[src/rtl/pcs_am_pkg.sv]
`default_nettype none
// ============================================================================
// Package     : pcs_am_pkg
// Description : Alignment-marker constants and lookup table shared by the
//               PCS lane-alignment blocks.
// Revision    : 1.0 - initial release
// ============================================================================
package pcs_am_pkg;

  localparam int         N_ALIGNERS    = 20;
  localparam int         NB_LANE_ID    = 5;
  localparam int         NB_AM_PATTERN = 48;
  localparam logic [1:0] SH_CTRL       = 2'b10;

  // Each entry packs {M0,M1,M2,M4,M5,M6}; the BIP3/BIP7 bytes are not part of the pattern.
  typedef logic [NB_AM_PATTERN-1:0] am_pattern_t;

  function automatic am_pattern_t am_pattern(input int unsigned lane);
    case (lane)
      0:       am_pattern = 48'hC16821_3E97DE;
      1:       am_pattern = 48'h9D718E_628E71;
      2:       am_pattern = 48'h594BE8_A6B417;
      3:       am_pattern = 48'h4D957B_B26A84;
      4:       am_pattern = 48'hF50709_0AF8F6;
      5:       am_pattern = 48'hDD14C2_22EB3D;
      6:       am_pattern = 48'h9A4A26_65B5D9;
      7:       am_pattern = 48'h7B4566_84BA99;
      8:       am_pattern = 48'hA02476_5FDB89;
      9:       am_pattern = 48'h68C9FB_973604;
      10:      am_pattern = 48'hFD6C99_029366;
      11:      am_pattern = 48'hB99155_466EAA;
      12:      am_pattern = 48'h5CB9B2_A3464D;
      13:      am_pattern = 48'h1AF8BD_E50742;
      14:      am_pattern = 48'h83C7CA_7C3835;
      15:      am_pattern = 48'h3536CD_CAC932;
      16:      am_pattern = 48'hC4314C_3BCEB3;
      17:      am_pattern = 48'hADD6B7_522948;
      18:      am_pattern = 48'h5F662A_A099D5;
      19:      am_pattern = 48'hC0F0E5_3F0F1A;
      default: am_pattern = '0;
    endcase
  endfunction

endpackage
`default_nettype wire

[src/rtl/am_block_timer.sv]
`default_nettype none
// ============================================================================
// Module      : am_block_timer
// Description : Counts accepted blocks and flags the block expected to be an AM.
// Revision    : 1.0 - initial release
// ============================================================================
module am_block_timer #(
  parameter int N_BLOCKS = 16383,
  parameter int NB_CNT   = $clog2(N_BLOCKS + 2)
) (
  input  logic i_clock,
  input  logic i_reset,
  input  logic i_accept,
  input  logic i_reset_count,
  output logic o_timer_done
);

  localparam logic [NB_CNT-1:0] WRAP = NB_CNT'(N_BLOCKS + 1);

  logic [NB_CNT-1:0] cnt_q, cnt_d, cnt_next;
  logic              done_q, done_d;

  // A restart request wins over the natural wrap; both land on 1.
  always_comb begin
    cnt_next = cnt_q + 1'b1;
    if (i_reset_count || (cnt_q == WRAP)) begin
      cnt_next = NB_CNT'(1);
    end
    cnt_d  = cnt_q;
    done_d = done_q;
    if (i_accept) begin
      cnt_d  = cnt_next;
      done_d = (cnt_next == WRAP);
    end
  end

  always_ff @(posedge i_clock) begin
    if (i_reset) begin
      cnt_q  <= '0;
      done_q <= 1'b0;
    end else begin
      cnt_q  <= cnt_d;
      done_q <= done_d;
    end
  end

  assign o_timer_done = done_q;

endmodule
`default_nettype wire

[src/rtl/am_match_detector.sv]
`default_nettype none
// ============================================================================
// Module      : am_match_detector
// Description : Per-lane alignment-marker detection with block-position timer.
// Revision    : 1.0 - initial release
// ============================================================================
module am_match_detector #(
  parameter int N_ALIGNERS = pcs_am_pkg::N_ALIGNERS,
  parameter int N_BLOCKS   = 16383,
  parameter int NB_CNT     = $clog2(N_BLOCKS + 2)
) (
  input  logic                              i_clock,
  input  logic                              i_reset,
  input  logic                              i_enable,
  input  logic                              i_valid,
  input  logic [65:0]                       i_data,
  input  logic                              i_ignore_sh,
  input  logic                              i_enable_mask,
  input  logic [N_ALIGNERS-1:0]             i_match_mask,
  input  logic                              i_reset_count,
  output logic                              o_valid,
  output logic [65:0]                       o_data,
  output logic [N_ALIGNERS-1:0]             o_match_vector,
  output logic                              o_am_valid,
  output logic [pcs_am_pkg::NB_LANE_ID-1:0] o_lane_id,
  output logic                              o_timer_done
);

  import pcs_am_pkg::*;

  logic                  accept;
  logic                  sh_ok;
  logic [N_ALIGNERS-1:0] raw;
  logic [N_ALIGNERS-1:0] match_d, match_q;
  logic [NB_LANE_ID-1:0] lane_d, lane_q;
  logic                  am_valid_d, am_valid_q;
  logic [65:0]           data_d, data_q;
  logic                  valid_q;

  assign accept = i_enable & i_valid;
  assign sh_ok  = i_ignore_sh | (i_data[65:64] == SH_CTRL);

  generate
    for (genvar j = 0; j < N_ALIGNERS; j++) begin : g_cmp
      am_pattern_t pat;
      assign pat    = am_pattern(j);
      assign raw[j] = sh_ok && (i_data[63:40] == pat[47:24]) && (i_data[31:8] == pat[23:0]);
    end
  endgenerate

  always_comb begin
    match_d = i_enable_mask ? (raw & i_match_mask) : raw;
    am_valid_d = |match_d;
    // Scan downward so the lowest set index is the one left standing.
    lane_d = '0;
    for (int j = N_ALIGNERS - 1; j >= 0; j--) begin
      if (match_d[j]) begin
        lane_d = NB_LANE_ID'(j);
      end
    end
    data_d = i_data;
  end

  always_ff @(posedge i_clock) begin
    if (i_reset) begin
      valid_q    <= 1'b0;
      data_q     <= '0;
      match_q    <= '0;
      am_valid_q <= 1'b0;
      lane_q     <= '0;
    end else begin
      valid_q <= accept;
      if (accept) begin
        data_q     <= data_d;
        match_q    <= match_d;
        am_valid_q <= am_valid_d;
        lane_q     <= lane_d;
      end
    end
  end

  am_block_timer #(
    .N_BLOCKS (N_BLOCKS),
    .NB_CNT   (NB_CNT)
  ) u_timer (
    .i_clock       (i_clock),
    .i_reset       (i_reset),
    .i_accept      (accept),
    .i_reset_count (i_reset_count),
    .o_timer_done  (o_timer_done)
  );

  assign o_valid        = valid_q;
  assign o_data         = data_q;
  assign o_match_vector = match_q;
  assign o_am_valid     = am_valid_q;
  assign o_lane_id      = lane_q;

endmodule
`default_nettype wire

[config.mk]
export PLATFORM = ihp-sg13g2
export DESIGN_NAME = am_match_detector
export DESIGN_NICKNAME = d
export VERILOG_FILES = /design/src/rtl/pcs_am_pkg.sv /design/src/rtl/am_block_timer.sv /design/src/rtl/am_match_detector.sv
export SDC_FILE = /design/constraint.sdc
export NUM_CORES = 1
export LEC_CHECK = 0
export BUFFER_PORTS_ARGS = -buffer_cell sg13g2_buf_4
export CORE_MARGIN = 24
export CORE_UTILIZATION = 35
export CTS_BUF_LIST = sg13g2_buf_8 sg13g2_buf_16
export CTS_CLUSTER_DIAMETER = 50
export DETAILED_ROUTE_END_ITERATION = 6
export SETUP_SLACK_MARGIN = 0.5
export SYNTH_ARGS = -nofsm -noshare
export SYNTH_HDL_FRONTEND = slang
export SYNTH_SLANG_ARGS = --single-unit
[constraint.sdc]
create_clock -name i_clock -period 1.5 [get_ports i_clock]
set_clock_uncertainty 0.2 [all_clocks]
set_input_delay 0.225 -clock i_clock [delete_from_list [all_inputs] [get_ports i_clock]]
set_output_delay 0.225 -clock i_clock [all_outputs]
set_load 0.02 [all_outputs]
### Word-level counts from Yosys, hierarchy flattened

Cells that the tools add are included.

| storage, ports and cells | value |
|---|---|
| register bits after elaboration | 109 |
| latch bits | 0 |
| memory bits (writable) | 0 |
| memory bits (read-only) | 0 |
| input port bits | 93 |
| output and inout bits | 94 |
| word-level logic and storage cells | 118 |
| memories | 0 |

| cells by class | value |
|---|---|
| add/subtract/negate cells | 1 |
| multiply operators | 0 |
| div/mod/pow operators | 0 |
| magnitude comparators | 0 |
| eq/ne operators | 43 |
| shift-type cells | 0 |
| mux-type cells | 22 |
| bitwise operators | 3 |
| reduce and logical (&&, ||, !) cells | 42 |

Operator list:

| kind | number |
|---|---|
| 24-bit equality test (second input constant) | 20 |
| 24-bit by 23-bit equality test with 1-bit output (second input constant) | 12 |
| 24-bit by 22-bit equality test with 1-bit output (second input constant) | 5 |
| 5-bit 2-to-1 mux | 20 |
| 1-bit logical AND | 40 |
| 15-bit equality test (second input constant) | 2 |
| 24-bit by 18-bit equality test with 1-bit output (second input constant) | 1 |
| 24-bit by 20-bit equality test with 1-bit output (second input constant) | 1 |
| 24-bit by 21-bit equality test with 1-bit output (second input constant) | 1 |
| 20-bit bitwise AND | 1 |
| 20-bit 2-to-1 mux | 1 |
| 20-bit OR reduction | 1 |
| 15-bit by 1-bit adder with 15-bit output (second input constant) | 1 |
| 15-bit 2-to-1 mux | 1 |
| 2-bit equality test (second input constant) | 1 |
| 1-bit bitwise AND | 1 |
| 1-bit logical OR | 1 |
| 1-bit OR | 1 |

### Logic depth before layout (Yosys ltp)

Gate-level depths: netlist of run 1.

| logic depth | value |
|---|---|
| depth after elaboration | 26 |
| mapped depth | 10 |

### Modules after synthesis

A second synthesis of run 1 with hierarchy kept.

| unflattened totals | value |
|---|---|
| cells, all modules | 741 |
| area total of the unflattened synthesis | 11,091.4 um^2 |

Modules (own cells, without submodules):

| module | instances | cells an instance | area each (um^2) | sequential area each (um^2) |
|---|---|---|---|---|
| am_match_detector | 1 | 625 | 9,287.9 | 4,556.0 |
| am_block_timer | 1 | 116 | 1,803.5 | 783.8 |

### Least setup slack after synthesis of run 1

Ideal clock, no wire load.

| timing path | value |
|---|---|
| path kind | input to register |
| from | input port i_data[57] |
| to | register am_valid_q, in the netlist o_am_valid |
| library setup time | 0.122 ns |
| arrival | 1.093 ns |
| slack | 0.085 ns |
| stages on the path | 8 |
| path through | nand2b_2 > nor2_2 > nand4_1 > nor3_2 > and4_1 > nand2b_1 > nor4_2 > a21oi_2 |

| on the way | value |
|---|---|
| word-level cells in the longest chain between the ends | 6 |

Ends and longest elaborated chain:

| element | RTL line | source |
|---|---|---|
| from (decl) | am_match_detector.sv:16 | `input logic [65:0] i_data,` |
| 24-bit equality test, or another cell as far along | am_match_detector.sv:47 | `assign raw[j] = sh_ok && (i_data[63:40] == pat[47:24]) && (i_data[31:8] == pat[23:0]);` |
| 1-bit logical AND (2 in a row) | am_match_detector.sv:47 |  |
| 20-bit bitwise AND | am_match_detector.sv:52 | `match_d = i_enable_mask ? (raw & i_match_mask) : raw;` |
| 20-bit 2-to-1 mux * | am_match_detector.sv:52 |  |
| 20-bit OR reduction * | am_match_detector.sv:53 | `am_valid_d = \|match_d;` |
| to (signal assigned) | am_match_detector.sv:76 | `am_valid_q <= am_valid_d;` |
| to (decl) | am_match_detector.sv:36 | `logic am_valid_d, am_valid_q;` |

Mark *: on every way between the ends. The rest lies on a longest branch, timed or not.
A chain may end at the register's enable or synchronous reset.

### Worst setup path in the final report of run 1

| timing path | value |
|---|---|
| from | input port i_data[13] |
| to | register match_q[2], in the netlist o_match_vector[2] |

| on the way | value |
|---|---|
| word-level cells in the longest chain between the ends | 4 |

Ends and longest elaborated chain:

| element | RTL line | source |
|---|---|---|
| 24-bit equality test * | am_match_detector.sv:47 |  |
| 1-bit logical AND * | am_match_detector.sv:47 |  |
| 20-bit bitwise AND | am_match_detector.sv:52 |  |
| 20-bit 2-to-1 mux * | am_match_detector.sv:52 |  |
| to (signal assigned) | am_match_detector.sv:75 | `match_q <= match_d;` |
| to (decl) | am_match_detector.sv:34 | `logic [N_ALIGNERS-1:0] match_d, match_q;` |

Marked as above.

==> out/metrics.yaml, run 1 <==
rows: 46
synthFlopType: "dfrbpq_1"
fmax_mhz: 704
wl_mm: 39.1
grt_pass1_vias: 7791
fin_crit_ns: 1.42
synthToLayoutAreaGrowth_pct: 90.1
p_leak_nw: 833
dpl_cell_area_mm2: 0.0160
required_ns: 1.48
startpoint: "i_data[13]"
ys_seq_area_share_pct: 48.9
dp_hpwl_mm: 28.7
h-tree-depth: 4
avgSynthCellArea_um2: 14.5
ff2ff_setup_slack_ns: 0.09
die_h_um: 225
netlist_area_mm2: 0.0109
clock_latency_ns: 0.30
r2r-end: "u_timer.o_timer_done$_SDFFE_PP0P_"
grt_first_pass_wirelength_mm: 56.1
core_mm2: 0.0307
ys_seq_elements: 109
antenna_found_initial: 0
setup_violations: 0
whs_path_depth: 3
wire_per_inst_um: 26.8
initial_core_util_pct: 35.6
portBuffers: 186
dpl.cell_count: 1219
gp_congestion: 0.586
antenna_cells: 0
fin_area_mm2: 0.0208
clock_path_buffers: 2
holdCritStartpoint: "i_reset"
via_count: 7751
r2r_start: "u_timer.cnt_q[2]$_SDFFE_PP0P_"
mostFrequentLayoutCell: "buf_1"
track_usage_pct: 9.83
cp_max_fo: 4
final_cells: 1457
synth_comb_area_leader: "simple AND/OR/NAND/NOR gates"
hp-class: "in2reg"
cts.sinks: 109
mostFrequentLayoutCells: "buf_1, nand2_1, tiehi"
overflow: 0
drive_above_1_share_pct: 33.7
worstPathArrival_ns: 1.40
yosys.area_share.simple_pct: 34.0
rr_worst_depth: 9
synthCells: 755
num_tap_cells: 0
drc: 0
viasPerCell: 5.32
synth.mux.area_fraction_pct: 0
synthXorXnorAreaFrac_pct: 0.133
hold_viol: 0
violations: "fanout limit"
rsz0062_at_grt: "true"
ir_drop_uv: 13600
numCtsBuffers: 17
drv_fanout: 1
synth_warnings: 1
fin_util_pct: 67.6
clkTransAtPathRegs_ns: 0.03
die_area_mm2: 0.0505
drv_cap: 0
dieWidth_um: 225
cp-end-kind: "flop"
worstMarginPinSlew_ns: 0.225
first_iter_violations: 582
grt_max_degree: 17
ant_nets: 0
min_to: "u_timer.cnt_q[1]$_SDFFE_PP0P_"
nets: 1537
drt_first_pass_iters: 4
cts_tree: "done"
synth_cell_types: 32
ios: 187
root_buffer: "buf_8"
cp-start-kind: "primary input"
cellPowerDensity_mw_per_mm2: 373
criticalPathCategory: "in2reg"
max-slew-margin-rel_pct: 91.0
synth_compound_area_share_pct: 12.0
status: "finished with violations"
slew_violations: 0
min_period_over_period_pct: 94.7
-- what timing repair did --
item / 4_1_cts / 5_1_grt
endpoints found under the setup margin: 188 / 154
hold endpoints to repair: 65 / 0
hold buffers: 65 / 0
pin swaps: 75 / 71
resized for setup: 266 / 71
gates cloned: 0 / 0
setup buffers: 101 / 40
-- report_power, final --
part	total, mW	internal, mW	switching [mW]
combinational	1.07	0.607	0.459
clock	2.55	1.63	0.918
sequential	4.12	4.08	0.0480
total	7.74	6.31	1.42
-- kinds of logic (layout without fill, tap and decap cells) --
logic type / Yosys count / in the layout
AND/OR/NAND/NOR: 429 / 429
buffers and inverters: 72 / 666
XOR/XNOR: 1 / 1
other: 1 / 109
AO/OA/AOI/OAI: 143 / 143
flip-flops: 109 / 109
-- state kept, by name (all words and copies together) (netlist names) --
signal / flops
o_valid: 1
o_am_valid: 1
o_data: 66
o_lane_id: 5
u_timer.o_timer_done: 1
o_match_vector: 20
u_timer.cnt_q: 15
-- worst max path at each step --
stage	slack [ns]	endpoint
6_report	0.08	o_match_vector[2]$_SDFFE_PP0P_
3_3_place_gp	-0.27	o_match_vector[9]$_SDFFE_PP0P_
5_1_grt	0.002	u_timer.cnt_q[14]$_SDFFE_PP0P_
3_5_place_dp	-0.23	o_match_vector[5]$_SDFFE_PP0P_
4_1_cts	0.14	u_timer.cnt_q[12]$_SDFFE_PP0P_
2_1_floorplan	0.12	o_am_valid$_SDFFE_PP0P_
-- cell usage after synthesis (2+ instances only) --
master,instances,area [µm²]
a21oi_1,103,934
a22oi_1,6,65.1
and2_1,12,109
and3_1,6,76.2
and4_1,8,116
buf_1,37,269
buf_2,6,54.4
buf_8,2,47.2
dfrbpq_1,109,5340
inv_1,25,136
nand2_1,168,1220
nand2b_1,41,372
nand2b_2,4,58.1
nand3_1,17,154
nand3b_1,4,50.8
nand4_1,29,316
nor2_1,66,479
nor2_2,3,32.7
nor2b_1,8,72.6
nor3_1,18,163
nor3_2,2,32.7
nor4_1,21,229
nor4_2,2,43.5
o21ai_1,33,299
or2_1,16,145
or3_1,3,38.1
-- stage by stage --
step | worst slack [ns] | power, mW | TNS (ns) | hold WS, ns
2_1_floorplan | 0.119 | 4.43 | 0 | 0.101
3_3_place_gp | -0.271 | 4.85 | -4.33 | 0.0875
3_5_place_dp | -0.226 | 4.86 | -3.89 | 0.0925
4_1_cts | 0.136 | 7.69 | 0 | 0.0348
5_1_grt | 0.00200 | 7.95 | 0 | 0.0490
6_report | 0.0794 | 7.74 | 0 | 0.0462
-- critical path, cell delays in order --
cell      delay, ns
buf_16         0.06
nand2b_2       0.11
buf_2          0.09
nor2_2         0.11
buf_1          0.11
nand4_1        0.18
nor3_2         0.12
nand4_1        0.11
buf_2          0.12
or2_1          0.11
a21oi_2        0.07
-- final cells by class --
cell class,instances,area [µm²]
fill,1448,9940
timing repair buffer,608,7790
multi-input combinational,573,5660
sequential,109,5530
tie,109,791
clock buffer,17,749
inverter,26,172
clock inverter,15,81.6
-- layer usage --
| metal | vias up | track usage (%) | wire [µm] |
|---|---|---|---|
| Metal2 | 3487 | 24.9 | 20100 |
| Metal5 | - | 0 | 29 |
| Metal4 | 8 | 0.466 | 2770 |
| Metal3 | 326 | 15.1 | 16200 |
| Metal1 | 3930 | - | - |
No activity file was read; power rests on OpenSTA's default activity.
==> run 2: changes to the inputs <==
clock period = 1.7 ns   (was 1.5 ns; I/O delays follow)
==> out/metrics.yaml, run 2 (synthesized netlist as in run 1, its figures left out) <==
status: "finished with violations"
violations: "fanout limit"
num_tap_cells: 0
numCtsBuffers: 17
portBuffers: 186
core_mm2: 0.0307
antenna_found_initial: 0
slowest_delay_ns: 0.20
clock_latency_ns: 0.31
die_area_mm2: 0.0505
cellPowerDensity_mw_per_mm2: 349
cts_tree: "done"
root_buffer: "buf_8"
p_leak_nw: 906
grt_first_pass_wirelength_mm: 52.5
initial_core_util_pct: 35.6
ios: 187
via_count: 7137
fmax_mhz: 662
clock_path_buffers: 2
drc: 0
dp_hpwl_mm: 27.6
cp_cell_sequence: "buf_1, nor4_2, nand4_1, nand2b_1, buf_2, nor2_2, buf_4, buf_8, a22oi_1, nor2_1"
ir_drop_uv: 8920
max-slew-margin-rel_pct: 91.8
worstPathArrival_ns: 1.50
nets: 1387
rsz0062_at_grt: "true"
cpLargestDelayFamily: "simple AND/OR/NAND/NOR gates"
largest_reg_flops: 66
gp_congestion: 0.582
hp-class: "in2reg"
drt_first_pass_iters: 4
multiInputGateArea_mm2: 0.00567
drv_fanout: 1
worstMarginPinSlew_ns: 0.206
ant_nets: 0
wl_metal2_mm: 18.6
fin_util_pct: 61.7
grt_max_degree: 17
cp-start-kind: "flop"
min_period_over_period_pct: 88.9
cp_max_fo: 6
final_cells: 1295
setup_violations: 0
slew_violations: 0
worst_slack_ns: 0.189
top_layer: "Metal5"
cp_slowest_cell: "dfrbpq_2"
synthToLayoutAreaGrowth_pct: 73.6
grt_pass1_vias: 7162
first_iter_violations: 426
die_h_um: 225
mostFrequentLayoutCells: "buf_4, nand2_1, buf_1"
rows: 46
dieWidth_um: 225
viasPerCell: 5.51
nFillCells: 1552
criticalPathCategory: "reg2reg"
h-tree-depth: 4
mostFrequentLayoutCell: "buf_4"
overflow: 0
antenna_cells: 0
place_ws_ns: -0.0522
hold_viol: 0
register_area_mm2: 0.00536
track_usage_pct: 9.27
cts.sinks: 109
clkTransAtPathRegs_ns: 0.03
required_ns: 1.69
cp-end-kind: "flop"
dpl.cell_count: 1109
drive_above_1_share_pct: 32.0
wl_mm: 36.7
crit_buf_inv: 4
wl_metal3_mm: 15.9
wire_per_inst_um: 28.4
metal4_length_mm: 2.23
drv_cap: 0
fin_crit_ns: 1.51
-- run 2: final timing paths --
kind | depth (start not counted) | end | slack, ns | from
max | 10 | u_timer.cnt_q[3]$_SDFFE_PP0P_ | 0.19 | u_timer.cnt_q[2]$_SDFFE_PP0P_
min | 3 | o_data[31]$_SDFFE_PP0P_ | 0.04 | i_reset
max reg2reg | 10 | u_timer.cnt_q[3]$_SDFFE_PP0P_ | 0.19 | u_timer.cnt_q[2]$_SDFFE_PP0P_
min reg2reg | 2 | o_data[47]$_SDFFE_PP0P_ | 0.10 | o_data[47]$_SDFFE_PP0P_
-- run 2: layer usage --
| layer | track usage [%] | up-vias |
|---|---|---|
| Metal1 | - | 3609 |
| Metal2 | 22.9 | 3208 |
| Metal3 | 14.7 | 316 |
| Metal4 | 0.379 | 4 |
| Metal5 | 0 | - |
-- run 2: power breakdown --
part	switching (mW)	internal, mW
registers	0.0298	3.57
logic	0.383	0.467
clock network	0.758	1.42
total	1.17	5.45
-- run 2: cell type report --
cell class                 count  share of cell area [%]
clock buffer                  17                    3.95
tie                          109                    4.17
sequential                   109                    28.3
clock inverter                 3                  0.0861
multi-input combinational    573                    29.9
inverter                      26                   0.890
timing repair buffer         458                    32.7
-- run 2: repair_timing --
action | CTS | global route
setup endpoints to repair | 44 | 87
gates resized for setup | 92 | 93
hold buffers | 64 | 2
pin swaps | 71 | 81
setup buffers | 70 | 30
hold endpoints to repair | 65 | 2
-- run 2: through the flow --
step	cell area, µm²	hold slack (ns)	total power, mW	TNS, ns
finish	19000	0.0403	6.62	0
global route	19000	0.0352	6.83	0
CTS	18100	0.00969	6.58	0
detailed placement	15100	0.0948	4.24	-0.187
global placement	15100	0.0883	4.23	-0.225
floorplan	12000	0.101	3.89	0
-- run 2: worst reg2reg max path, stage by stage, from the launching register on --
cell and delay, ns:
dfrbpq_2 0.20, buf_1 0.08, nor4_2 0.14, nand4_1 0.15
nand2b_1 0.15, buf_2 0.13, nor2_2 0.05, buf_4 0.09
buf_8 0.08, a22oi_1 0.09, nor2_1 0.05
==> run 3: changes to the inputs <==
CTS_BUF_LIST = sg13g2_buf_2 sg13g2_buf_4 sg13g2_buf_8   (was sg13g2_buf_8 sg13g2_buf_16)
CTS_CLUSTER_DIAMETER = 30   (was 50)
==> out/metrics.yaml, run 3 (synthesized netlist as in run 1, its figures left out) <==
rows: 46
r2r_start: "u_timer.cnt_q[0]$_SDFFE_PP0P_"
initial_core_util_pct: 35.6
ant_nets: 0
largest_reg_flops: 66
synthToLayoutAreaGrowth_pct: 67.8
antenna_cells: 0
startpoint: "u_timer.cnt_q[0]$_SDFFE_PP0P_"
gp_congestion: 0.582
multiInputGateArea_mm2: 0.00572
clock_path_buffers: 2
cp_max_fo: 4
setup_violations: 0
hp-class: "in2reg"
dpl_cell_area_mm2: 0.0151
holdCritStartpoint: "i_data[25]"
grt_first_pass_wirelength_mm: 51.9
fmax_mhz: 657
finalPower_mw: 5.78
first_iter_violations: 506
violations: "fanout limit"
cts.sinks: 109
drv_cap: 0
fin_crit_ns: 1.52
required_ns: 1.62
fin_util_pct: 59.7
clock_latency_ns: 0.24
ir_drop_uv: 5720
status: "finished with violations"
drv_fanout: 1
via_count: 7052
grt_pass1_vias: 7102
dp_hpwl_mm: 27.6
cellPowerDensity_mw_per_mm2: 315
wl_metal3_mm: 15.7
mostFrequentLayoutCells: "buf_4, nand2_1, buf_1"
clkTransAtPathRegs_ns: 0.03
worstMarginPinSlew_ns: 0.233
mostFrequentLayoutCell: "buf_4"
die_area_mm2: 0.0505
wl_metal2_mm: 18.2
track_usage_pct: 9.18
die_h_um: 225
antenna_found_initial: 0
root_buffer: "buf_8"
cp_slowest_cell: "dfrbpq_2"
min_period_over_period_pct: 89.6
nFillCells: 1623
dieWidth_um: 225
cp-end-kind: "flop"
cts_tree: "done"
criticalPathCategory: "reg2reg"
num_tap_cells: 0
metal4_length_mm: 1.79
drt_first_pass_iters: 5
wl_mm: 35.8
hold_viol: 0
register_area_mm2: 0.00536
numCtsBuffers: 17
ios: 187
wire_per_inst_um: 28.0
portBuffers: 186
viasPerCell: 5.51
drive_above_1_share_pct: 33.1
grt_max_degree: 17
crit_top_cell: "buf_1"
drc: 0
fin_area_mm2: 0.0183
slowest_delay_ns: 0.20
cp_cell_sequence: "nand4_1, buf_1, buf_1, buf_2, buf_1, buf_1, buf_1, buf_1, buf_1, buf_1, nor2_2, a22oi_1, nor2_1"
p_leak_nw: 923
cp-start-kind: "flop"
rsz0062_at_grt: "true"
overflow: 0
nets: 1372
slew_violations: 0
max-slew-margin-rel_pct: 90.7
core_mm2: 0.0307
h-tree-depth: 4
worstPathArrival_ns: 1.44
## run 3: what timing repair did
| item | in CTS | in global routing |
|---|---|---|
| endpoints found under the hold margin | 50 | 2 |
| gates resized for setup | 103 | 91 |
| setup buffers | 76 | 24 |
| hold buffers | 49 | 2 |
| pin swaps | 65 | 65 |
| endpoints found under the setup margin | 81 | 94 |
## run 3: through the flow
| step | setup TNS (ns) | cells | hold WS (ns) | setup slack [ns] |
|---|---|---|---|---|
| floorplan | 0 | 863 | 0.101 | 0.293 |
| global placement | -0.225 | 1109 | 0.0883 | -0.0505 |
| detailed placement | -0.187 | 1109 | 0.0948 | -0.0522 |
| CTS | 0 | 1254 | 0.00369 | 0.294 |
| global route | 0 | 1280 | 0.00829 | 0.115 |
| finish | 0 | 1280 | 0.0295 | 0.177 |
## run 3: area by class of cell
type / instances / share of cell area [%]
tie: 109 / 4.31
clock inverter: 3 / 0.0891
clock buffer: 17 / 2.19
multi-input combinational: 573 / 31.2
inverter: 26 / 0.930
sequential: 109 / 29.2
timing repair buffer: 443 / 32.1
## run 3: worst paths after layout
kind,to,slack (ns),cells past startpoint
worst max-delay path,u_timer.cnt_q[4]$_SDFFE_PP0P_,0.18,13
worst min-delay path,o_data[25]$_SDFFE_PP0P_,0.03,3
worst max register to register,u_timer.cnt_q[4]$_SDFFE_PP0P_,0.18,13
worst min register to register,o_data[47]$_SDFFE_PP0P_,0.10,2
## run 3: power breakdown
group / internal (mW) / total [mW] / switching, mW
Clock: 0.735 / 1.37 / 0.635
Sequential: 3.57 / 3.59 / 0.0294
Combinational: 0.441 / 0.816 / 0.376
## run 3: worst max-delay path, delay by kind of cell (launching register included)
family / cells / cell delay (ns)
simple gates: 3 / 0.28
flops: 1 / 0.20
compound gates: 1 / 0.05
buf+inv: 9 / 0.66
## run 3: routing by layer
layer	share of wire [%]	track usage (%)	up-vias
Metal1	-	-	3592
Metal2	51	22.5	3165
Metal5	0.24	0	-
Metal3	44	14.7	291
Metal4	5.0	0.431	4
